[config.mk]
export PLATFORM = ihp-sg13g2
export DESIGN_NAME = xrv_ifu
export DESIGN_NICKNAME = d
export VERILOG_FILES = /design/src/rtl/xrv_ifu.sv
export SDC_FILE = /design/constraint.sdc
export NUM_CORES = 1
export LEC_CHECK = 0
export ABC_AREA = 1
export ABC_CLOCK_PERIOD_IN_PS = 4670
export BUFFER_PORTS_ARGS = -buffer_cell sg13g2_buf_2
export CORE_MARGIN = 25
export CORE_UTILIZATION = 35
export DETAILED_ROUTE_END_ITERATION = 10
export GPL_TIMING_DRIVEN = 0
export PLACE_DENSITY = 0.59
export SYNTH_ARGS = -nofsm -noshare
export SYNTH_HDL_FRONTEND = slang
export SYNTH_SLANG_ARGS = --single-unit
[constraint.sdc]
create_clock -name clk -period 4.67 [get_ports clk]
set_input_delay 0.934 -clock clk [delete_from_list [all_inputs] [get_ports clk]]
set_output_delay 0.934 -clock clk [all_outputs]
set_load 0.01 [all_outputs]
[src/rtl/xrv_ifu.sv]
// xrv_ifu: sequential instruction fetch over a req/gnt + rvalid port with an in-order
// DEPTH-entry instruction queue; jump/flush redirects and drops every pending response.
module xrv_ifu #(
  parameter logic [31:0] RESET_PC = 32'h0000_0000,
  parameter int unsigned DEPTH    = 2
) (
  input  logic        clk,
  input  logic        rstb,
  input  logic        stalling,
  input  logic        flush,
  input  logic        jmp,
  input  logic [31:0] jmp_addr,
  output logic        imem_req,
  output logic [31:0] imem_addr,
  input  logic        imem_gnt,
  input  logic        imem_rvalid,
  input  logic [31:0] imem_rdata,
  output logic        if_valid,
  output logic [31:0] if_instr,
  output logic [31:0] if_pc
);

  localparam int unsigned PW = (DEPTH > 1) ? $clog2(DEPTH) : 1;
  localparam int unsigned CW = PW + 1;
  localparam int unsigned SW = CW + 1;

  logic          active_q;
  logic [31:0]   fetch_pc_q, fetch_pc_d;
  logic [31:0]   head_pc_q, head_pc_d;
  logic [CW-1:0] outstanding_q, outstanding_d;
  logic [CW-1:0] discard_q, discard_d;
  logic [CW-1:0] count_q, count_d;
  logic [PW-1:0] rd_ptr_q, rd_ptr_d;
  logic [PW-1:0] wr_ptr_q, wr_ptr_d;
  logic [31:0]   mem_q [DEPTH];

  logic          redirect;
  logic          credit_ok;
  logic          issue;
  logic          rv;
  logic          drop;
  logic          push;
  logic          pop;
  logic [31:0]   target;
  logic          unused_addr_lsbs;

  assign unused_addr_lsbs = ^jmp_addr[1:0];

  assign imem_addr = fetch_pc_q;
  assign if_valid  = (count_q != '0);
  assign if_instr  = mem_q[rd_ptr_q];
  assign if_pc     = head_pc_q;

  // Credit check, handshake qualification and next-state computation
  always_comb begin
    redirect  = jmp | flush;
    credit_ok = (SW'(outstanding_q) + SW'(count_q)) < SW'(DEPTH);
    imem_req  = active_q & credit_ok & ~redirect;
    issue     = imem_req & imem_gnt;
    rv        = imem_rvalid & (outstanding_q != '0);
    drop      = rv & (discard_q != '0);
    push      = rv & (discard_q == '0) & ~redirect;
    pop       = (count_q != '0) & ~stalling & ~redirect;
    target    = jmp ? {jmp_addr[31:2], 2'b00} : head_pc_q;

    fetch_pc_d    = fetch_pc_q;
    head_pc_d     = head_pc_q;
    outstanding_d = outstanding_q + CW'(issue) - CW'(rv);
    discard_d     = discard_q;
    count_d       = count_q;
    rd_ptr_d      = rd_ptr_q;
    wr_ptr_d      = wr_ptr_q;

    if (redirect) begin
      // Everything still pending after this cycle belongs to the old stream
      fetch_pc_d = target;
      head_pc_d  = target;
      discard_d  = outstanding_d;
      count_d    = '0;
      rd_ptr_d   = '0;
      wr_ptr_d   = '0;
    end else begin
      if (issue) begin
        fetch_pc_d = fetch_pc_q + 32'd4;
      end
      if (pop) begin
        head_pc_d = head_pc_q + 32'd4;
        rd_ptr_d  = rd_ptr_q + PW'(1);
      end
      if (push) begin
        wr_ptr_d = wr_ptr_q + PW'(1);
      end
      if (drop) begin
        discard_d = discard_q - CW'(1);
      end
      count_d = count_q + CW'(push) - CW'(pop);
    end
  end

  // Control state registers
  always_ff @(posedge clk or negedge rstb) begin
    if (!rstb) begin
      active_q      <= 1'b0;
      fetch_pc_q    <= RESET_PC;
      head_pc_q     <= RESET_PC;
      outstanding_q <= '0;
      discard_q     <= '0;
      count_q       <= '0;
      rd_ptr_q      <= '0;
      wr_ptr_q      <= '0;
    end else begin
      active_q      <= 1'b1;
      fetch_pc_q    <= fetch_pc_d;
      head_pc_q     <= head_pc_d;
      outstanding_q <= outstanding_d;
      discard_q     <= discard_d;
      count_q       <= count_d;
      rd_ptr_q      <= rd_ptr_d;
      wr_ptr_q      <= wr_ptr_d;
    end
  end

  // Instruction queue storage
  always_ff @(posedge clk or negedge rstb) begin
    if (!rstb) begin
      for (int i = 0; i < DEPTH; i++) begin
        mem_q[i] <= '0;
      end
    end else if (push) begin
      mem_q[wr_ptr_q] <= imem_rdata;
    end
  end

endmodule

==> flow_summary.yaml, run 1 <==
logic_synthesis:
  syn_nets: 929
  synthCells: 858
  ys_warn_count: 1
  syn_area_um2: 12900
  synth_cell_types: 25
  synth.avg_cell_area_um2: 15.0
  yosysSeqAreaShare: 0.515
  ys_seq_elements: 135
  synthFlopType: "dfrbpq_1"
final_layout:
  final_core_util: 0.453
  nNetsFinal: 1209
  antenna_cells: 0
  drive_gt1_frac: 0.215
  area_growth_pct: 27.3
sta:
  drv_slew: 0
  worst_pin_slew_ps: 583
  min_period_ps: 2980
  finalCritPeriodShare: 0.639
  drv_fanout: 1
  setup_tns_ps: 0
  finalSetupViolCount: 0
  max_freq_mhz: 335
  fin_skew_ps: 5.22
  rsz0062_at_grt: "false"
  hold_viol_final: 0
  maxSlewHeadroom: 0.768
grt:
  grt_pass1_wl_um: 51200
  first_global_vias: 7069
  metal3_usage: 0.137
  grt_max_degree: 17
  grt_util_metal2: 0.177
  metal4_usage: 0
  grt_use_total: 0.0776
  antenna_found_initial: 0
  globalRoute.busiestLayer: "Metal2"
  grt.overflow.total: 0
floorplan:
  die_h_um: 242
  rows: 50
  core_area_um2: 36100
  die-area_um2: 58400
  n_tap_cell: 0
  start_util: 0.356
  die_w_um: 242
  pin_count: 169
power:
  powerDensity_nw_per_um2: 258
  ir_drop_v: 0.00788
  total_power_mw: 4.22
  power_leakage_nw: 1320
cts:
  htree_levels: 5
  postCtsSetupBuffers: 0
  cts_made_buffers: 49
  clock_path_buffers: 3
  cts_tree: "built"
  clk_latency_ps: 370
  cts_hold_buf: 0
  cts_root_buf: "buf_8"
  clk_pin_slew_ps: 30
  clock_sinks: 135
  cts_resized: 0
setup_path:
  worst-path-max-fanout: 5
  critical_path_arrival_ps: 3220
  cp-end-kind: "register"
  required_ps: 4910
  startpoint_type: "register"
  critical_path_class: "register to register"
run_status:
  violations: "max-fanout violations"
  status: "finished with violations"
worst_hold_path:
  min_path_type: "register to register"
drt:
  route.detailed.drc: 0
  avgViaCountPerCell: 5.97
  dr.pass1.iters: 4
  via_count: 6825
  wl_per_cell_um: 30.2
  ant_nets: 0
  drt_iter0_drc: 315
  routed_wl_um: 34600
placed_design:
  io_buffers: 165
  gp_congestion: 0.552
  dp_hpwl_um: 27100
run:
  cap_violations: 0
-- metrics by stage --
stage	setup WS (ps)	hold slack, ps	std cells	area [µm²]
after floorplan	2390	268	858	12900
after global placement	1670	275	1023	14300
after detailed placement	1500	281	1087	14800
after CTS	1720	289	1143	16400
after global routing	1420	297	1143	16400
final	1690	284	1143	16400
-- sequential cells by signal (all words and copies together), names as in the netlist --
signal         cells
wr_ptr_q           1
rd_ptr_q           1
count_q            2
imem_addr         31
if_pc             31
active_q           1
mem_q             64
discard_q          2
outstanding_q      2
-- worst max-delay path, cell delays in order, from the launching register on --
cell and delay, ps:
dfrbpq_1 210, nand2_2 110, nor3_2 110, nand4_1 120
buf_4 120, nor3_2 130, nand4_1 290, nor3_2 170
nand4_1 300, nor3_2 200, nand4_1 280, nor3_2 160
nand3_1 200, nor3_2 160, nand2_2 80, nand2_1 50
nand3_1 70, a21oi_1 90
-- layout make-up --
type,instances,area [µm²]
Buffer,47,357
Tie cell,1,7.26
Fill cell,2230,19800
Clock buffer,49,1500
Sequential cell,135,6610
Inverter,134,729
Timing Repair Buffer,229,1960
Multi-Input combinational cell,541,5140
Clock inverter,7,38.1
-- cells in the mapped netlist, types with 6 or more instances --
cell type,number,area (µm²)
nand3_1,50,454
mux2_1,32,581
a21o_1,7,88.9
o21ai_1,88,798
a21oi_1,23,209
nand2_1,140,1020
nor2_1,50,363
a22oi_1,73,792
nand2_2,12,131
buf_1,44,319
inv_1,134,729
nor2b_1,27,245
nor3_2,7,114
dfrbpq_1,135,6610
nand4_1,6,65.3
nor2_2,10,109
-- metal layers --
| layer | wire length, µm | part of all wire |
|---|---|---|
| Metal4 | 679 | 0.020 |
| Metal2 | 17100 | 0.49 |
| Metal5 | 4 | 0.00012 |
| Metal3 | 16800 | 0.49 |
-- path summary, 6_finish.rpt --
path / startpoint / end / slack (ps) / cells after the start
max in group asynchronous: rstb / mem_q[36] / 2790 / 6
min in group asynchronous: rstb / mem_q[1] / 1110 / 3
worst max-delay path: imem_addr[2] / imem_addr[31] / 1690 / 17
worst min register to register: if_pc[0] / if_pc[0] / 280 / 1
worst min-delay path: if_pc[0] / if_pc[0] / 280 / 1
worst max register to register: imem_addr[2] / imem_addr[31] / 1690 / 17
-- layout by cell type (no fill, tap or decap), types with 2 or more instances in the layout --
master / count
nand2b_1: 2
nor3_1: 4
inv_1: 141
nor3_2: 7
and2_1: 4
nor2b_1: 27
a21oi_1: 23
buf_1: 108
buf_16: 16
nor2_1: 50
a22oi_1: 73
nand3_1: 50
xnor2_1: 4
buf_2: 166
a21o_1: 7
buf_4: 2
mux2_1: 32
nand2_1: 140
nor2_2: 10
nand2_2: 12
nand4_1: 6
dfrbpq_1: 135
buf_8: 33
o21ai_1: 88
-- cell families after synthesis --
logic type | count (synthesis) | synth area share
multiplexers | 32 | 0.0452
XOR/XNOR | 4 | 0.00452
buffers and inverters | 181 | 0.0846
AO/OA/AOI/OAI | 192 | 0.148
AND/OR/NAND/NOR | 313 | 0.202
other | 1 | 0.000565
flip-flops | 135 | 0.515
-- report_power, final --
group / switching, mW / internal, mW
Combinational: 0.393 / 0.348
Clock: 0.438 / 1.02
Sequential: 0.101 / 1.92
(Power assumes the default switching activity.)
==> run 2, diff against run 1 <==
ABC_CLOCK_PERIOD_IN_PS = 2700   (was 4670)
PLACE_DENSITY = 0.61   (was 0.59)
clock period = 2.7 ns   (was 4.67 ns; I/O delays follow)
==> run 2 against run 1 <==
The flow still finishes with violations (max-fanout violations); non-clock buffer count increased by 38; clock-buffer cell count unchanged; setup slack got worse by 1600 ps; clock skew increased by 11 ps; flip-flop and latch count unchanged; design area increased by 1.9%; via count increased by 0.82%; final cell count increased by 3.3%; routed wire length increased by 1.6%; critical path type unchanged; largest power group unchanged.
==> flow_summary.yaml, run 2 (same netlist as run 1, synthesis figures left out) <==
worst_hold_path:
  hold_depth: 1
  worstHoldEndpoint: "if_pc[0]"
  min_path_type: "register to register"
  min_from: "if_pc[0]"
power:
  pwr-share-clk: 0.346
  switching_share: 0.223
  switchingPower_mw: 1.63
  internal-power_mw: 5.69
  power_leakage_nw: 1300
  powerDensity_nw_per_um2: 440
  ir_drop_v: 0.00865
  comb_power_share: 0.177
  p_seq_frac: 0.478
  total_power_mw: 7.33
sta:
  setup_tns_ps: 0
  min_period_ps: 2610
  fin_skew_ps: 16.3
  worst_pin_slew_ps: 601
  drv_slew: 0
  worst_slack_ps: 89.7
  finalSetupViolCount: 0
  drv_fanout: 1
  hold_viol_final: 0
  max_freq_mhz: 383
  maxSlewHeadroom: 0.760
  hold_slack_ps: 282
  finalCritPeriodShare: 0.967
  rsz0062_at_grt: "true"
drt:
  wl_metal2_um: 17700
  via_count: 6881
  metal3_length_um: 16600
  routed_wl_um: 35100
  wl_per_cell_um: 29.7
  avgViaCountPerCell: 5.83
  ant_nets: 0
  wl_metal4_um: 783
  dr.pass1.iters: 4
  drt_iter0_drc: 254
  route.detailed.drc: 0
final_layout:
  drive_gt1_frac: 0.218
  regMostFlops: "mem_q"
  final_common_cell: "buf_2"
  nNetsFinal: 1247
  final_core_util: 0.462
  area_growth_pct: 29.7
  largest_reg_flops: 64
  antenna_cells: 0
  final_cell_mix: "169 x buf_2, 142 x buf_1, 139 x inv_1, 139 x nand2_1, 130 x dfrbpq_1"
grt:
  grt_pass1_wl_um: 50900
  antenna_found_initial: 0
  grt_max_degree: 17
  first_global_vias: 7032
  grt.overflow.total: 0
  grt_use_total: 0.0774
setup_path:
  rr_worst_depth: 27
  slowest_stage: "dfrbpq_2"
  path_delay_family: "simple AND/OR/NAND/NOR gates"
  cp-end-kind: "register"
  crit_buf_inv: 1
  max_stage_delay_ps: 210
  timing.reg2reg.setup_slack_ps: 90
  worst-path-max-fanout: 7
  required_ps: 2940
  path_depth: 27
  r2r_start: "if_pc[3]"
  critical_path_arrival_ps: 2850
  startpoint_type: "register"
  r2r-end: "if_pc[31]"
  critical_path_class: "register to register"
run:
  cap_violations: 0
cts:
  clk_latency_ps: 370
  cts_root_buf: "buf_8"
  clk_pin_slew_ps: 20
  htree_levels: 5
  clock_sinks: 135
  clock_path_buffers: 3
  cts_made_buffers: 49
  cts_tree: "built"
floorplan:
  start_util: 0.356
  core_area_um2: 36100
  n_tap_cell: 0
  die_w_um: 242
  rows: 50
  die-area_um2: 58400
  die_h_um: 242
  pin_count: 169
placed_design:
  pre_cts_ws_ps: -130
  io_buffers: 165
  dp_hpwl_um: 27100
  gp_congestion: 0.564
run_status:
  violations: "max-fanout violations"
  status: "finished with violations"
run 2: how the worst max path moves through the flow:
stage	start	end	slack, ps
after floorplan	if_pc[2]	if_pc[29]	420
after detailed placement	imem_addr[3]	imem_addr[30]	-130
after global routing	if_pc[3]	if_pc[31]	-50
after global placement	imem_addr[2]	imem_addr[31]	-110
final	if_pc[3]	if_pc[31]	90
after CTS	if_pc[3]	if_pc[31]	9
run 2: what timing repair did:
item                       4_1_cts  5_1_grt
setup buffers                    4       34
pin swaps                        3       12
resized for setup                0        8
setup endpoints to repair        3       10
gates cloned                     0        0
hold buffers                     0        0
hold endpoints to repair         0        0
run 2: power by group through the flow:
stage / combinational (mW) / clock [mW] / sequential (mW)
5_1_grt: 1.44 / 2.65 / 3.53
2_1_floorplan: 0.693 / 0 / 3.50
3_3_place_gp: 1.25 / 0 / 3.52
6_report: 1.29 / 2.53 / 3.50
4_1_cts: 1.31 / 2.55 / 3.50
3_5_place_dp: 1.29 / 0 / 3.52
run 2: metrics by stage:
stage | instance area, µm² | cells
after floorplan | 12900 | 858
after global placement | 14300 | 1023
after detailed placement | 14800 | 1087
after CTS | 16400 | 1147
after global routing | 16700 | 1181
final | 16700 | 1181
run 2: cell type report:
type                            instances  area [µm²]
Sequential cell                       135        6620
Clock inverter                          7        38.1
Buffer                                 47         357
Multi-Input combinational cell        541        5150
Fill cell                            2233       19400
Tie cell                                1        7.26
Clock buffer                           49        1500
Inverter                              134         733
Timing Repair Buffer                  267        2260
run 2: metal layers:
| metal | global-route usage | vias to the layer above | part of all wire |
|---|---|---|---|
| Metal1 | - | 3581 | - |
| Metal2 | 0.181 | 3191 | 0.50 |
| Metal3 | 0.132 | 109 | 0.47 |
| Metal4 | 0.000968 | 0 | 0.022 |
| Metal5 | 0 | - | 0 |
run 2: worst reg2reg max path: stages, from the launching register on:
cell and delay (ps):
dfrbpq_2 210, nand2_2 80, nor2_2 70, nand2_2 100, nor2_2 90, nand2_2 70
nor2_2 70, nand2_2 70, nor2_2 90, nand2_2 80, nor2_2 80, nand2_2 70
nor2_2 70, nand2_2 70, nor2_2 80, nand2_2 70, nor2_2 70, nand2_2 70
nor2_2 70, nand2_2 70, nor2_2 80, nand3_1 160, nor3_2 150, buf_8 110
nand3_1 100, nand2_1 60, nand3_1 80, a21oi_1 70
==> run 3, diff against run 2 <==
ABC_CLOCK_PERIOD_IN_PS = 2530   (was 2700)
PLACE_DENSITY = 0.59   (was 0.61)
clock period = 2.53 ns   (was 2.7 ns; I/O delays follow)
==> run 3 against run 2 <==
The run ends with max-fanout violations, negative setup slack unresolved; routed wire length up 1.9%; hold slack better by 0.99 ps; combinational power up 7%; sequential share of layout area down 0.59 points; fmax up 2.1%; utilization up 0.69 points; clock power up 6%; global-route usage up 0.099 points; sequential power up 6.6%; critical endpoint is now if_pc[27].
==> flow_summary.yaml, run 3 (same netlist as run 1, synthesis figures left out) <==
cts:
  clk_pin_slew_ps: 30
  cts_tree: "built"
  htree_levels: 5
  cts_made_buffers: 49
  clock_sinks: 135
  clk_latency_ps: 370
  clock_path_buffers: 3
  cts_root_buf: "buf_8"
sta:
  max_freq_mhz: 391
  finalSetupViolCount: 2
  drv_fanout: 1
  setup_tns_ps: -50.3
  fin_skew_ps: 5.63
  min_period_ps: 2560
  maxSlewHeadroom: 0.775
  worst_slack_ps: -26.4
  hold_slack_ps: 283
  hold_viol_final: 0
  drv_slew: 0
  worst_pin_slew_ps: 565
  rsz0062_at_grt: "true"
  finalCritPeriodShare: 1.01
placed_design:
  dpl_cell_area_um2: 14800
  dp_hpwl_um: 27100
  pre_cts_ws_ps: -374
  placed_cells: 1087
  gp_congestion: 0.552
  io_buffers: 165
drt:
  wl_per_cell_um: 29.5
  route.detailed.drc: 0
  avgViaCountPerCell: 5.94
  ant_nets: 0
  dr.pass1.iters: 4
  via_count: 7211
  drt_iter0_drc: 363
  routed_wl_um: 35800
grt:
  grt_pass1_wl_um: 51700
  grt_max_degree: 17
  grt.overflow.total: 0
  first_global_vias: 7146
  antenna_found_initial: 0
  grt_use_total: 0.0784
floorplan:
  start_util: 0.356
  core_area_um2: 36100
  n_tap_cell: 0
  die_h_um: 242
  die_w_um: 242
  die-area_um2: 58400
  pin_count: 169
  rows: 50
setup_path:
  critical_path_arrival_ps: 2790
  required_ps: 2770
  critical_path_class: "register to register"
  startpoint_type: "register"
  crit_path_start: "if_pc[2]"
  max_stage_delay_ps: 180
  r2r_start: "if_pc[2]"
  cp-end-kind: "register"
  worst-path-max-fanout: 7
  slowest_stage: "dfrbpq_2"
final_layout:
  regMostFlops: "mem_q"
  multiInputGateArea_um2: 5160
  drive_gt1_frac: 0.217
  area_growth_pct: 31.7
  fin_cells: 1213
  antenna_cells: 0
  final_cell_mix: "173 x buf_1, 170 x buf_2, 139 x inv_1, 137 x nand2_1, 130 x dfrbpq_1"
  final-seq-area_um2: 6620
  nNetsFinal: 1279
  fill_cells: 2213
  largest_reg_flops: 64
  final_common_cell: "buf_1"
  fin_area_um2: 16900
power:
  powerDensity_nw_per_um2: 461
  pwr-share-clk: 0.345
  internal-power_mw: 6.08
  power_leakage_nw: 1290
  switching_share: 0.221
  p_seq_frac: 0.478
  switchingPower_mw: 1.73
  comb_power_share: 0.177
  ir_drop_v: 0.0145
run_status:
  status: "finished with violations"
  violations: "max-fanout violations, negative setup slack"
worst_hold_path:
  min_path_type: "register to register"
  min_from: "if_pc[0]"
run:
  cap_violations: 0
-- run 3: cell count changes in the layout (fill, tap and decap cells not counted), sizes merged --
cell	change
buf	+32
-- run 3: timing repair --
item / 4_1_cts / 5_1_grt
endpoints found under the setup margin: 12 / 13
setup buffers: 16 / 56
pin swaps: 11 / 26
hold buffers: 0 / 0
cloned: 0 / 0
hold endpoints to repair: 0 / 0
resized for setup: 3 / 10
-- run 3: metrics by stage --
| stage | util | power, mW |
|---|---|---|
| after floorplan | - | 4.47 |
| after global placement | 0.397 | 5.10 |
| after detailed placement | 0.410 | 5.14 |
| after CTS | 0.457 | 7.84 |
| after global routing | 0.469 | 8.13 |
| final | 0.469 | 7.81 |
-- run 3: layout make-up --
cell class	instances	area share
flip-flops and latches	135	0.391
repair buffers	299	0.147
plain buffers	47	0.0211
clock inverters	7	0.00225
multi-input cells	541	0.305
tie cells	1	0.000429
inverters	134	0.0433
clock buffers	49	0.0889
-- run 3: per-layer routing --
layer / vias to the layer above / track usage / wire [µm]
Metal5: - / 0 / 4
Metal3: 200 / 0.138 / 17200
Metal1: 3638 / - / -
Metal2: 3371 / 0.179 / 17500
Metal4: 2 / 0 / 1160
-- run 3: worst paths after layout --
check,end,slack (ps),cells after the start
worst min-delay path,if_pc[0],280,1
worst min register to register,if_pc[0],280,1
worst max-delay path,if_pc[27],-30,28
min in group asynchronous,mem_q[1],700,3
max in group asynchronous,mem_q[36],1060,6
worst max register to register,if_pc[27],-30,28
-- run 3: worst max-delay path: cells and delay by family (launching register included) --
family | cells | cell delay (ps)
AOI/OAI and AO/OA | 1 | 100
buffers and inverters | 3 | 210
DFF | 1 | 180
and+or+nand+nor | 24 | 1900
-- run 3: power groups by stage --
stage          Sequential (mW)  Combinational (mW)  Clock [mW]
6_report                  3.73                1.38        2.69
5_1_grt                   3.77                1.54        2.82
4_1_cts                   3.73                1.40        2.71
3_5_place_dp              3.75                1.39           0
3_3_place_gp              3.76                1.34           0
2_1_floorplan             3.73               0.740           0
